==> config.mk <==
export PLATFORM = ihp-sg13g2
export DESIGN_NAME = smart_toilet_inlet_seq
export DESIGN_NICKNAME = d
export VERILOG_FILES = /design/src/rtl/smart_toilet_inlet_seq.sv
export SDC_FILE = /design/constraint.sdc
export NUM_CORES = 1
export LEC_CHECK = 0
export BUFFER_PORTS_ARGS = -buffer_cell sg13g2_buf_2
export CORE_ASPECT_RATIO = 1.2
export CORE_MARGIN = 20
export CORE_UTILIZATION = 30
export DETAILED_ROUTE_END_ITERATION = 6
export SYNTH_ARGS = -nofsm -noshare
export SYNTH_HDL_FRONTEND = slang
export SYNTH_SLANG_ARGS = --single-unit
==> constraint.sdc <==
create_clock -name clk -period 3.49 [get_ports clk]
set_input_delay 0.1745 -clock clk [delete_from_list [all_inputs] [get_ports clk]]
set_output_delay 0.1745 -clock clk [all_outputs]
set_load 0.005 [all_outputs]
==> src/rtl/smart_toilet_inlet_seq.sv <==
// Inlet valve sequencer for the smart_toilet mixing network: opens soln3, soln2 and soln1
// in turn, waits out the mix/transit interval, then hands the sample to the detector.
module smart_toilet_inlet_seq #(
  parameter int CNT_W = 16,
  parameter int RUN_W = 8
) (
  input  logic             clk,
  input  logic             rst_n,
  input  logic             start,
  input  logic             abort,
  input  logic [CNT_W-1:0] t_soln3,
  input  logic [CNT_W-1:0] t_soln2,
  input  logic [CNT_W-1:0] t_soln1,
  input  logic [CNT_W-1:0] t_mix,
  input  logic             sample_ready,
  output logic             valve_soln1,
  output logic             valve_soln2,
  output logic             valve_soln3,
  output logic             busy,
  output logic             sample_valid,
  output logic             done,
  output logic             aborted,
  output logic [RUN_W-1:0] run_count
);

  typedef enum logic [2:0] {IDLE, FILL3, FILL2, FILL1, MIX, READY} state_e;

  state_e           state_q;
  logic [CNT_W-1:0] cnt_q;
  logic [CNT_W-1:0] t3_q, t2_q, t1_q, tm_q;
  logic [RUN_W-1:0] runCount_q;
  logic             done_q, aborted_q;

  state_e           advSt_d;
  logic [CNT_W-1:0] advCnt_d;
  logic [CNT_W-1:0] d3, d2, d1, dm;

  // Earliest timed state at or after 'from' whose duration is non-zero; READY if none.
  function automatic state_e firstFrom(input state_e from,
                                       input logic [CNT_W-1:0] f3, f2, f1, fm);
    state_e s;
    s = READY;
    if ((from inside {FILL3, FILL2, FILL1, MIX}) && (fm != '0)) s = MIX;
    if ((from inside {FILL3, FILL2, FILL1}) && (f1 != '0))      s = FILL1;
    if ((from inside {FILL3, FILL2}) && (f2 != '0))             s = FILL2;
    if ((from == FILL3) && (f3 != '0))                          s = FILL3;
    return s;
  endfunction

  function automatic state_e succOf(input state_e s);
    case (s)
      FILL3:   return FILL2;
      FILL2:   return FILL1;
      FILL1:   return MIX;
      default: return READY;
    endcase
  endfunction

  function automatic logic [CNT_W-1:0] durOf(input state_e s,
                                             input logic [CNT_W-1:0] f3, f2, f1, fm);
    case (s)
      FILL3:   return f3;
      FILL2:   return f2;
      FILL1:   return f1;
      MIX:     return fm;
      default: return '0;
    endcase
  endfunction

  // In IDLE the live inputs decide the first state; afterwards only the captured copies count.
  always_comb begin
    d3 = t3_q;
    d2 = t2_q;
    d1 = t1_q;
    dm = tm_q;
    advSt_d = READY;
    if (state_q == IDLE) begin
      d3 = t_soln3;
      d2 = t_soln2;
      d1 = t_soln1;
      dm = t_mix;
      advSt_d = firstFrom(FILL3, d3, d2, d1, dm);
    end else begin
      advSt_d = firstFrom(succOf(state_q), d3, d2, d1, dm);
    end
    advCnt_d = durOf(advSt_d, d3, d2, d1, dm);
  end

  always_ff @(posedge clk or negedge rst_n) begin
    if (!rst_n) begin
      state_q    <= IDLE;
      cnt_q      <= '0;
      t3_q       <= '0;
      t2_q       <= '0;
      t1_q       <= '0;
      tm_q       <= '0;
      runCount_q <= '0;
      done_q     <= 1'b0;
      aborted_q  <= 1'b0;
    end else begin
      done_q    <= 1'b0;
      aborted_q <= 1'b0;
      case (state_q)
        IDLE: begin
          if (start && !abort) begin
            t3_q    <= t_soln3;
            t2_q    <= t_soln2;
            t1_q    <= t_soln1;
            tm_q    <= t_mix;
            state_q <= advSt_d;
            cnt_q   <= advCnt_d;
          end
        end
        FILL3, FILL2, FILL1, MIX: begin
          if (abort) begin
            state_q   <= IDLE;
            aborted_q <= 1'b1;
          end else if (cnt_q == CNT_W'(1)) begin
            state_q <= advSt_d;
            cnt_q   <= advCnt_d;
          end else begin
            cnt_q <= cnt_q - CNT_W'(1);
          end
        end
        READY: begin
          // Abort wins over a simultaneous handshake: no done, no count.
          if (abort) begin
            state_q   <= IDLE;
            aborted_q <= 1'b1;
          end else if (sample_ready) begin
            state_q    <= IDLE;
            done_q     <= 1'b1;
            runCount_q <= runCount_q + RUN_W'(1);
          end
        end
        default: state_q <= IDLE;
      endcase
    end
  end

  assign valve_soln3  = (state_q == FILL3);
  assign valve_soln2  = (state_q == FILL2);
  assign valve_soln1  = (state_q == FILL1);
  assign sample_valid = (state_q == READY);
  assign busy         = (state_q != IDLE);
  assign done         = done_q;
  assign aborted      = aborted_q;
  assign run_count    = runCount_q;

endmodule
# [Word level (Yosys, flattened, before mapping)]
# Index checks and enable logic that the tools add are counted.
[op_classes] mux=31 n_reduce_logical=26 n_eq_ne=18 bitwise_logic=1 add_sub_neg=2
[ops] operator="nonzero test 16 bit" n=8
[ops] operator="two-way mux 16 bit" n=7
[ops] operator="case mux 16 bit (4 select lines)" n=1
[ops] operator="two-way mux 3 bit" n=13
[ops] operator="case mux 16 bit (2 select lines)" n=1
[ops] operator="equality test 3 x 2 -> 1 bit, second input constant" n=6
[ops] operator="case mux 3 bit (3 select lines)" n=2
[ops] operator="equality test 16 x 1 -> 1 bit, second input constant" n=1
[ops] operator="subtractor 16 x 1 -> 16 bit, second input constant" n=1
[ops] operator="equality test 3 bit, second input constant" n=4
[ops] operator="equality test 3 x 1 -> 1 bit, second input constant" n=3
[ops] operator="AND reduction 3 bit" n=3
[ops] operator="adder 8 x 1 -> 8 bit, second input constant" n=1
[ops] operator="two-way mux 1 bit" n=7
[ops] operator="inequality test 3 bit, second input constant" n=2
[ops] operator="nonzero test 3 bit" n=2
[ops] operator="logical AND 1 bit" n=5
[ops] operator="OR reduction 5 bit" n=1
[ops] operator="nonzero test 2 bit" n=2
[ops] operator="nonzero test 4 bit" n=1
[ops] operator="OR reduction 4 bit" n=1
[ops] operator="logical NOT 3 bit" n=1
[ops] operator="inequality test 2 x 1 -> 1 bit, second input constant" n=1
[ops] operator="inequality test 2 bit, second input constant" n=1
[ops] operator="other kinds (3)" n=3
[totals] wordCells=87 in_bits=69 out_inout_bits=15 ff_bits=93

# [Logic depth before layout (Yosys ltp)]
# Gate-level depths: netlist of the first run.
[depth] word_depth=16 depth_mapped=12 ltp_nobuf=9

# [Worst setup path before layout of the first run]
# No wires, ideal clock.
[synth_path] path_type="in2reg" startpoint="input t_soln1[7]" endpoint="register cnt_q[4]" required_time_ns=3.371 arrival_time_ns=1.427 path_slack_ns=1.944 setup_time_ns=0.119 path_stages=10 path_buffers=2 cell_sequence="nor4_1 -> and4_1 -> buf_4 -> nand2b_1 -> a221oi_1 -> buf_4 -> mux2_2 -> a221oi_1 -> o21ai_1 -> a21o_1"
[synth_via] elab_chain_cells=10 elab_cells_between_ends=14 cone_classes="eq/ne: 4; mux: 9; reduce/logical: 1"
[synth_lines] item="start, declared" line="13" source="input logic [CNT_W-1:0] t_soln1,"
[synth_lines] item="nonzero test 16 bit *" line="44" source="if ((from inside {FILL3, FILL2, FILL1}) && (f1 != '0)) s = FILL1;"
[synth_lines] item="two-way mux 3 bit *" line="44"
[synth_lines] item="two-way mux 3 bit *" line="45" source="if ((from inside {FILL3, FILL2}) && (f2 != '0)) s = FILL2;"
[synth_lines] item="two-way mux 3 bit *" line="46" source="if ((from == FILL3) && (f3 != '0)) s = FILL3;"
[synth_lines] item="two-way mux 3 bit *" line="77" source="if (state_q == IDLE) begin"
[synth_lines] item="equality test 3 bit (tied with other cells)" line="61" source="case (s)"
[synth_lines] item="case mux 16 bit (4 select lines) *" line="61"
[synth_lines] item="two-way mux 16 bit" line="118" source="end else if (cnt_q == CNT_W'(1)) begin"
[synth_lines] item="two-way mux 16 bit" line="115" source="if (abort) begin"
[synth_lines] item="case mux 16 bit (2 select lines) *" line="103" source="case (state_q)"
[synth_lines] item="end signal, assigned" line="111" source="cnt_q <= advCnt_d;"
[synth_lines] item="end signal, assigned" line="120" source="cnt_q <= advCnt_d;"
[synth_lines] item="end signal, assigned" line="122" source="cnt_q <= cnt_q - CNT_W'(1);"
[synth_lines] item="end, declared" line="29" source="logic [CNT_W-1:0] cnt_q;"
# Mark *: on every way between the ends. The rest lies on a longest branch, timed or not. The select of a mux whose other input is x is not followed.
# A chain may end at the register's enable or synchronous reset.

# [Worst setup path in the final report of the first run]
[layout_path] startpoint="register t2_q[9]" endpoint="register cnt_q[4]"
[layout_via] elab_chain_cells=10 elab_cells_between_ends=14 cone_classes="eq/ne: 4; mux: 8; reduce/logical: 2"
[layout_lines] item="start, declared" line="30" source="logic [CNT_W-1:0] t3_q, t2_q, t1_q, tm_q;"
[layout_lines] item="start signal, assigned" line="107" source="t2_q <= t_soln2;"
[layout_lines] item="nonzero test 16 bit *" line="45"
[layout_lines] item="logical AND 1 bit *" line="45"
[layout_lines] item="two-way mux 3 bit *" line="45"
[layout_lines] item="two-way mux 3 bit *" line="46"
[layout_lines] item="two-way mux 3 bit *" line="77"
[layout_lines] item="equality test 3 bit (tied with other cells)" line="61"
[layout_lines] item="case mux 16 bit (4 select lines) *" line="61"
[layout_lines] item="two-way mux 16 bit" line="118"
[layout_lines] item="two-way mux 16 bit" line="115"
[layout_lines] item="case mux 16 bit (2 select lines) *" line="103"
# Marks and branches as above.

==> impl_metrics.py, run 1 <==
metrics = {
    "status": {
        "status": "complete, but fails checks",
        "failed_checks": "max-fanout violations",
    },
    "timing": {
        "setup_ws_ps": 1277,
        "max_freq_ghz": 0.4519,
        "slew_violations": 0,
        "tns_ps": 0,
        "drv_fanout": 1,
        "finalClockSkew_ps": 12.87,
        "grt_setup_unrepaired": "false",
        "tightest_slew_ps": 499.7,
        "hold_viol_final": 0,
        "maxSlewHeadroom_pct": 80.07,
        "setup_viol": 0,
        "fin_crit_sh_pct": 63.40,
        "min_period_ps": 2213,
    },
    "floorplan": {
        "rows": 48,
        "initial_core_util_pct": 31.04,
        "n_tap_cell": 0,
        "io_pins": 84,
        "die-area_um2": 44530,
        "core_um2": 28220,
        "die_x_um": 196.0,
        "die_h_um": 227.2,
    },
    "critical_path": {
        "critPathRequiredTime_ps": 3670,
        "crit_path_max_fanout": 6,
        "cp_cell_sequence": "nor4_1 -> nand4_1 -> a221oi_1 -> buf_1 -> buf_1 -> mux2_2 -> a221oi_1 -> o21ai_1 -> a21o_1",
        "cp.buffers_inverters": 2,
        "end_kind": "register",
        "cp_slowest_cell": "a221oi_1",
        "cp-start-kind": "register",
        "cp.arrival_ps": 2390,
        "critical-path-top-delay-family": "compound AO/OA/AOI/OAI gates",
        "slowest_delay_ps": 370,
        "path_class": "reg -> reg",
    },
    "clock_tree": {
        "clockBufferDepth": 2,
        "clk_pin_slew_ps": 30,
        "clkLatencyLatePin_ps": 310,
        "ctsHoldBuffers": 0,
        "cts_tree": "done",
        "cts-root-buf": "buf_8",
        "cts_buffers": 17,
        "postCtsSetupRepairBufs": 0,
        "cts_num_sinks": 77,
        "htreeDepth": 4,
        "post_cts_resized": 0,
    },
    "routing": {
        "drc_errors": 0,
        "vias": 4326,
        "route.metal3.wl_um": 9428,
        "drt-initial-drc-count": 316,
        "wl_metal4_um": 1461,
        "drtAntennaViolNets": 0,
        "wl_metal2_um": 10630,
        "via_per_inst": 7.382,
        "wire_per_inst_um": 36.73,
        "first_pass_iters": 4,
        "wirelength_um": 21520,
    },
    "min_path": {
        "min-delay-path-class": "in -> reg",
    },
    "power_and_ir_drop": {
        "p_leak_nw": 1192,
        "vdd_drop_max_uv": 7361,
        "power_density_nw_per_um2": 453.7,
    },
    "final_layout": {
        "layout_commonest_cell": "buf_2",
        "nNetsFinal": 654,
        "syn_to_final_growth_pct": 14.77,
        "fillerInstances": 1812,
        "antennaDiodeCount": 0,
        "final_layout_size_suffix_gt1_share_pct": 21.50,
        "layout_common_cells": "buf_2, dfrbpq_1, mux2_1",
    },
    "global_routing": {
        "grt_use_metal2_pct": 16.32,
        "grt_pass1_vias": 4449,
        "metal4_usage_pct": 0.8093,
        "globalRoute.totalOverflow": 0,
        "grt_usage_pct": 6.639,
        "grt_util_metal3_pct": 10.24,
        "grt_max_degree": 17,
        "grt_pass1_wl_um": 32770,
        "antenna_found_initial": 0,
        "busiest_layer": "Metal2",
    },
    "yosys": {
        "synth_seq_cells": 77,
        "synthesis.nets": 548,
        "synth_area_per_cell_um2": 18.29,
        "ys_warn_count": 1,
        "ys_types": 39,
        "synth.cell_area_um2": 8760,
        "ys.flop_type": "dfrbpq_1",
        "synthCells": 479,
        "yosysSeqAreaShare_pct": 43.06,
    },
    "place": {
        "io_buffers": 83,
        "gp_congestion": 0.5268,
        "dpl.hpwl_um": 17960,
        "dp_slack_ps": 1132,
    },
    "flow_run": {
        "maxCapViolations": 0,
    },
}
-- cell families (layout without fill, tap and decap cells) --
group,count (synthesis),after routing,synth area share [%]
muxes,70,70,16.47
DFF,77,77,43.06
xor gates and xnor gates,15,15,2.486
and+or+nand+nor,153,153,17.21
buffers and inverters,52,159,6.980
AOI/OAI and AO/OA,112,112,13.79
-- state kept, by name, summed over array words and instances (netlist names) --
signal / count
t1_q: 16
t2_q: 16
done: 1
cnt_q: 16
aborted: 1
tm_q: 16
run_count: 8
state_q: 3
-- cells in the mapped netlist, types with 8 or more instances --
cell	number	share of area, %
a21o_1	10	1.4
a21oi_1	34	3.5
a221oi_1	24	4.0
a22oi_1	8	0.99
and2_1	11	1.1
buf_1	14	1.2
buf_2	9	0.93
buf_4	8	1.3
dfrbpq_1	77	43
inv_1	13	0.81
mux2_1	55	11
mux4_1	8	3.5
nand2_1	33	2.7
nand3_1	13	1.3
nand4_1	8	0.99
nor2_1	15	1.2
nor4_1	30	3.7
o21ai_1	34	3.5
xnor2_1	8	1.3
-- power by group --
group / total [W] / switching (W) / internal, W
registers: 0.00199 / 0.000249 / 0.00174
clock network: 0.000981 / 0.000292 / 0.000688
logic: 0.00159 / 0.000835 / 0.000758
-- per-stage QoR --
stage	power [W]	instances	hold WS (ps)	util, %	instance area (µm²)
floorplan	0.003273	479	267.9	-	8760
global placement	0.003528	566	271.4	32.92	9288
detailed placement	0.003562	566	273.6	32.92	9288
CTS	0.004557	586	62.76	35.63	10050
global route	0.004802	586	14.08	35.63	10050
finish	0.004562	586	77.53	35.63	10050
-- cell type report --
class                           instances  area (µm²)  share of cell area [%]
Clock buffer                           17       749.3                   7.454
Clock inverter                          3       16.33                  0.1624
Inverter                               14       81.65                  0.8121
Multi-Input combinational cell        350        4376                   43.53
Sequential cell                        77        3772                   37.52
Timing Repair Buffer                  125        1058                   10.52
-- worst register-to-register path, stage by stage (launching register included) --
cell      delay (ps)
dfrbpq_1         190
nor4_1           280
nand4_1          260
a221oi_1         370
buf_1            230
buf_1            210
mux2_2           220
a221oi_1         130
o21ai_1           80
a21o_1           120
-- final timing paths --
check / from / end / slack, ps / cells after the start
setup / recovery: t2_q[9] / cnt_q[4] / 1280 / 9
hold / removal: sample_ready / done / 80 / 3
setup reg to reg: t2_q[9] / cnt_q[4] / 1280 / 9
hold reg to reg: run_count[7] / run_count[7] / 280 / 1
max in group asynchronous: rst_n / cnt_q[11] / 2590 / 4
min in group asynchronous: rst_n / tm_q[11] / 130 / 1
-- layer usage --
layer / vias up / share of wire (%)
Metal4: 4 / 6.8
Metal5: - / 0.033
Metal1: 2075 / -
Metal2: 2054 / 49
Metal3: 193 / 44
Note: power is estimated with default switching activity, not from simulation.
==> run 2: changes to the inputs <==
clock period = 2.1 ns   (was 3.49 ns; I/O delays follow)
==> run 2 against run 1 <==
  * The run still ends with max-fanout violations unresolved
  * Via count rose by 0.62%
  * Sequential power is 65% higher
  * Sequential cell count is the same
  * Largest power group unchanged
  * Hold slack worse by 60 ps
  * Register-to-register slack got worse by 1000 ps
==> impl_metrics.py, run 2 (synthesis results as in run 1) <==
metrics = {
    "timing": {
        "hold_viol_final": 0,
        "slew_violations": 0,
        "tightest_slew_ps": 349.2,
        "max_freq_ghz": 0.5123,
        "tns_ps": 0,
        "finalClockSkew_ps": 9.289,
        "grt_setup_unrepaired": "false",
        "fin_crit_sh_pct": 92.94,
        "min_period_ps": 1952,
        "drv_fanout": 1,
        "maxSlewHeadroom_pct": 86.07,
        "setup_viol": 0,
    },
    "floorplan": {
        "die_x_um": 196.0,
        "n_tap_cell": 0,
        "initial_core_util_pct": 31.04,
        "core_um2": 28220,
        "die_h_um": 227.2,
        "rows": 48,
        "io_pins": 84,
        "die-area_um2": 44530,
    },
    "clock_tree": {
        "cts_tree": "done",
        "ctsHoldBuffers": 11,
        "htreeDepth": 4,
        "post_cts_resized": 0,
        "clk_pin_slew_ps": 30,
        "postCtsSetupRepairBufs": 0,
        "cts-root-buf": "buf_8",
        "clkLatencyLatePin_ps": 300,
        "cts_buffers": 17,
        "clockBufferDepth": 2,
        "cts_num_sinks": 77,
    },
    "routing": {
        "first_pass_iters": 4,
        "wire_per_inst_um": 36.64,
        "via_per_inst": 7.183,
        "drc_errors": 0,
        "wl_metal4_um": 1740,
        "drt-initial-drc-count": 265,
        "vias": 4353,
        "route.metal3.wl_um": 9568,
        "drtAntennaViolNets": 0,
        "wl_metal2_um": 10850,
        "wirelength_um": 22210,
    },
    "critical_path": {
        "critPathRequiredTime_ps": 2280,
        "path_class": "in -> reg",
        "critical-path-top-delay-family": "buffers and inverters",
        "cp.buffers_inverters": 4,
        "cp_slowest_cell": "dlygate4sd3_1",
        "cp_cell_sequence": "dlygate4sd3_1 -> buf_2 -> nor4_1 -> and4_1 -> nand2b_1 -> a221oi_1 -> buf_8 -> buf_2 -> mux2_2 -> a221oi_1 -> nor2_1",
        "end_kind": "register",
        "slowest_delay_ps": 370,
        "crit_path_max_fanout": 8,
        "cp.arrival_ps": 2130,
        "cp-start-kind": "primary input",
    },
    "power_and_ir_drop": {
        "comb_power_share_pct": 35.6,
        "p_leak_nw": 1182,
        "switching_share_pct": 30.26,
        "vdd_drop_max_uv": 6309,
        "pwr-share-clk_pct": 21.5,
        "power_density_nw_per_um2": 741.1,
        "seqPwrFrac_pct": 42.9,
        "p_switching_w": 0.002318,
        "p_int_w": 0.005342,
    },
    "global_routing": {
        "grt_max_degree": 17,
        "grt_pass1_wl_um": 33100,
        "grt_pass1_vias": 4549,
        "antenna_found_initial": 0,
        "globalRoute.totalOverflow": 0,
        "grt_usage_pct": 6.737,
    },
    "status": {
        "failed_checks": "max-fanout violations",
        "status": "complete, but fails checks",
    },
    "place": {
        "io_buffers": 83,
        "dp.cells": 573,
        "gp_congestion": 0.5515,
        "dpl.hpwl_um": 18240,
    },
    "final_layout": {
        "fin_cells": 606,
        "antennaDiodeCount": 0,
        "layout_common_cells": "buf_2, dfrbpq_1, mux2_1",
        "final_layout_size_suffix_gt1_share_pct": 21.29,
        "nNetsFinal": 674,
        "fillerInstances": 1790,
        "syn_to_final_growth_pct": 18.00,
        "layout_commonest_cell": "buf_2",
    },
    "min_path": {
        "min-delay-path-class": "in -> reg",
    },
    "flow_run": {
        "maxCapViolations": 0,
    },
}
## run 2: power groups by stage
stage          clock [W]  sequential, W  combinational (W)
6_report         0.00165        0.00329            0.00273
5_1_grt          0.00173        0.00335            0.00295
4_1_cts          0.00167        0.00329            0.00270
3_5_place_dp           0        0.00330            0.00267
3_3_place_gp           0        0.00328            0.00263
2_1_floorplan          0        0.00312            0.00232
## run 2: cell type report
class                      count  area [µm²]  share of cell area (%)
multi-input combinational    350        4376                   42.34
clock buffer                  17       749.3                   7.249
inverter                      14       81.65                  0.7899
sequential                    77        3772                   36.49
clock inverter                 3       16.33                  0.1580
timing repair buffer         145        1341                   12.97
## run 2: final timing paths
| path | from | endpoint | slack, ps | cells past startpoint |
|---|---|---|---|---|
| setup reg to reg | t2_q[9] | cnt_q[13] | 250 | 8 |
| hold / removal | t_soln2[7] | t2_q[7] | 20 | 2 |
| max in group asynchronous | rst_n | cnt_q[11] | 1430 | 3 |
| min in group asynchronous | rst_n | t2_q[13] | 70 | 1 |
| hold reg to reg | run_count[7] | run_count[7] | 280 | 1 |
| setup / recovery | t_soln1[10] | cnt_q[13] | 150 | 11 |
## run 2: stage by stage
step | hold WS [ps] | setup slack, ps | instance area [µm²] | power, W | utilization [%]
detailed placement | 273.9 | 112.1 | 9359 | 0.005974 | 33.17
global route | 4.022 | 1.504 | 10340 | 0.008031 | 36.63
global placement | 271.1 | 248.2 | 9359 | 0.005913 | 33.17
finish | 17.68 | 148.2 | 10340 | 0.007661 | 36.63
CTS | 7.157 | 151.3 | 10300 | 0.007659 | 36.52
floorplan | 202.0 | 623.3 | 8760 | 0.005440 | -
## run 2: routing by layer
layer	up-vias	track usage (%)	part of all wire, %
Metal5	-	0	0.23
Metal2	2048	16.83	49
Metal4	4	0.7593	7.8
Metal1	2116	-	-
Metal3	185	10.22	43
==> run 3: changes to the inputs <==
BUFFER_PORTS_ARGS = unset   (was -buffer_cell sg13g2_buf_2)
DONT_BUFFER_PORTS = 1   (was unset)
==> run 3 against run 2 <==
  * The flow still finishes with violations (max-fanout violations)
  * Sequential share of layout area rose by 0.077 points
  * Sequential cell count unchanged
  * Combinational power is 2% lower
  * Clock-buffer cell count unchanged
  * Total power fell by 0.72%
  * Clock skew down 1.4 ps
  * Via count shrank 0.32%
  * Sequential power about the same
  * Critical endpoint is now cnt_q[1]
==> impl_metrics.py, run 3 (synthesis results as in run 1) <==
metrics = {
    "floorplan": {
        "rows": 48,
        "initial_core_util_pct": 31.04,
        "core_um2": 28220,
        "io_pins": 84,
        "die-area_um2": 44530,
        "n_tap_cell": 0,
        "die_x_um": 196.0,
        "die_h_um": 227.2,
    },
    "place": {
        "dp_slack_ps": -14.26,
        "dpl.hpwl_um": 17380,
        "io_buffers": 0,
        "gp_congestion": 0.5350,
    },
    "power_and_ir_drop": {
        "p_leak_nw": 1186,
        "power_density_nw_per_um2": 737.4,
        "p_total_w": 0.007606,
        "vdd_drop_max_uv": 12150,
    },
    "critical_path": {
        "worstReg2RegEnd": "cnt_q[1]",
        "end_kind": "register",
        "path_class": "reg -> reg",
        "rr_startpoint": "state_q[1]",
        "r2r_cells": 11,
        "cp_slowest_cell": "nor3_2",
        "slowest_delay_ps": 260,
        "cp_cell_sequence": "nor3_2 -> inv_4 -> buf_1 -> and2_1 -> nand2b_1 -> and2_1 -> buf_1 -> a21oi_1 -> nor2b_1 -> a221oi_1 -> a21oi_1",
        "critPathRequiredTime_ps": 2280,
        "cp-start-kind": "register",
        "crit_path_max_fanout": 8,
        "cp.arrival_ps": 2080,
        "regToRegSetupSlack_ps": 190,
    },
    "clock_tree": {
        "cts-root-buf": "buf_8",
        "clk_pin_slew_ps": 30,
        "clkLatencyLatePin_ps": 300,
        "cts_num_sinks": 77,
        "cts_tree": "done",
        "cts_buffers": 17,
        "htreeDepth": 4,
        "clockBufferDepth": 2,
    },
    "global_routing": {
        "grt_max_degree": 22,
        "antenna_found_initial": 0,
        "globalRoute.totalOverflow": 0,
        "grt_usage_pct": 7.072,
        "grt_pass1_wl_um": 34110,
        "grt_pass1_vias": 4328,
    },
    "timing": {
        "tns_ps": 0,
        "tightest_slew_ps": 396.3,
        "grt_setup_unrepaired": "false",
        "max_freq_ghz": 0.5248,
        "min_period_ps": 1906,
        "hold_viol_final": 0,
        "slew_violations": 0,
        "setup_viol": 0,
        "hold_slack_ps": 19.20,
        "maxSlewHeadroom_pct": 84.19,
        "drv_fanout": 1,
        "setup_ws_ps": 194.4,
        "finalClockSkew_ps": 7.900,
        "fin_crit_sh_pct": 90.74,
    },
    "routing": {
        "drc_errors": 0,
        "drtAntennaViolNets": 0,
        "wire_per_inst_um": 42.05,
        "drt-initial-drc-count": 279,
        "via_per_inst": 7.653,
        "wirelength_um": 23850,
        "first_pass_iters": 5,
        "vias": 4339,
    },
    "final_layout": {
        "fillerInstances": 1786,
        "nNetsFinal": 635,
        "syn_to_final_growth_pct": 17.75,
        "antennaDiodeCount": 0,
        "layout_common_cells": "dfrbpq_1, dlygate4sd3_1, mux2_1",
        "final_layout_size_suffix_gt1_share_pct": 8.113,
        "layout_commonest_cell": "dfrbpq_1",
    },
    "status": {
        "failed_checks": "max-fanout violations",
        "status": "complete, but fails checks",
    },
    "min_path": {
        "whs_path_depth": 2,
        "min-delay-path-class": "in -> reg",
        "min_from": "t_soln1[12]",
        "holdPathEnd": "cnt_q[12]",
    },
    "flow_run": {
        "maxCapViolations": 0,
    },
}
-- run 3: cell count changes in the layout (fill, tap and decap cells not counted) --
cell,previous run,this run
buf_1,46,43
buf_2,85,3
buf_8,2,1
dlygate4sd3_1,13,60
-- run 3: stage by stage --
| stage | std cells | util [%] | instance area (µm²) |
|---|---|---|---|
| 5_1_grt | 567 | 36.55 | 10310 |
| 2_1_floorplan | 479 | - | 8760 |
| 3_3_place_gp | 476 | 30.08 | 8488 |
| 4_1_cts | 552 | 36.03 | 10170 |
| 6_report | 567 | 36.55 | 10310 |
| 3_5_place_dp | 476 | 30.08 | 8488 |
-- run 3: how the worst max path moves through the flow --
stage / cells past startpoint / endpoint / startpoint / slack (ps)
finish: 11 / cnt_q[1] / state_q[1] / 190
global route: 11 / cnt_q[1] / state_q[1] / 60
CTS: 8 / cnt_q[11] / t2_q[0] / 170
detailed placement: 9 / cnt_q[9] / t_soln3[9] / -10
global placement: 9 / cnt_q[11] / t_soln3[9] / 9
floorplan: 10 / cnt_q[4] / t_soln1[7] / 620
-- run 3: cell type report --
cell class	instances	area [µm²]	area share, %
Clock buffer	17	749.3	7.265
Inverter	14	81.65	0.7916
Clock inverter	3	16.33	0.1583
Multi-Input combinational cell	350	4376	42.43
Timing Repair Buffer	106	1319	12.79
Sequential cell	77	3772	36.57
-- run 3: critical path, delay by kind of cell, from the launching register on --
family	cells	cell delay, ps
AND/OR/NAND/NOR	5	830
buffers and inverters	3	460
AO/OA/AOI/OAI	3	250
flip-flops	1	230
-- run 3: what timing repair did --
action,4_1_cts,5_1_grt
hold buffers,56,4
gates resized for setup,0,1
hold endpoints to repair,77,4
setup buffers,0,0
setup endpoints to repair,0,2
-- run 3: power by group --
part	internal [W]	switching, W	total, W
Sequential	0.00289	0.000407	0.00329
Combinational	0.00128	0.00140	0.00268
Clock	0.00114	0.000486	0.00163
-- run 3: routing by layer --
layer	vias up	wire length (µm)	GRT usage [%]
Metal1	2037	-	-
Metal2	2080	11460	17.31
Metal3	213	10640	11.11
Metal4	9	1653	0.6594
Metal5	-	96	0
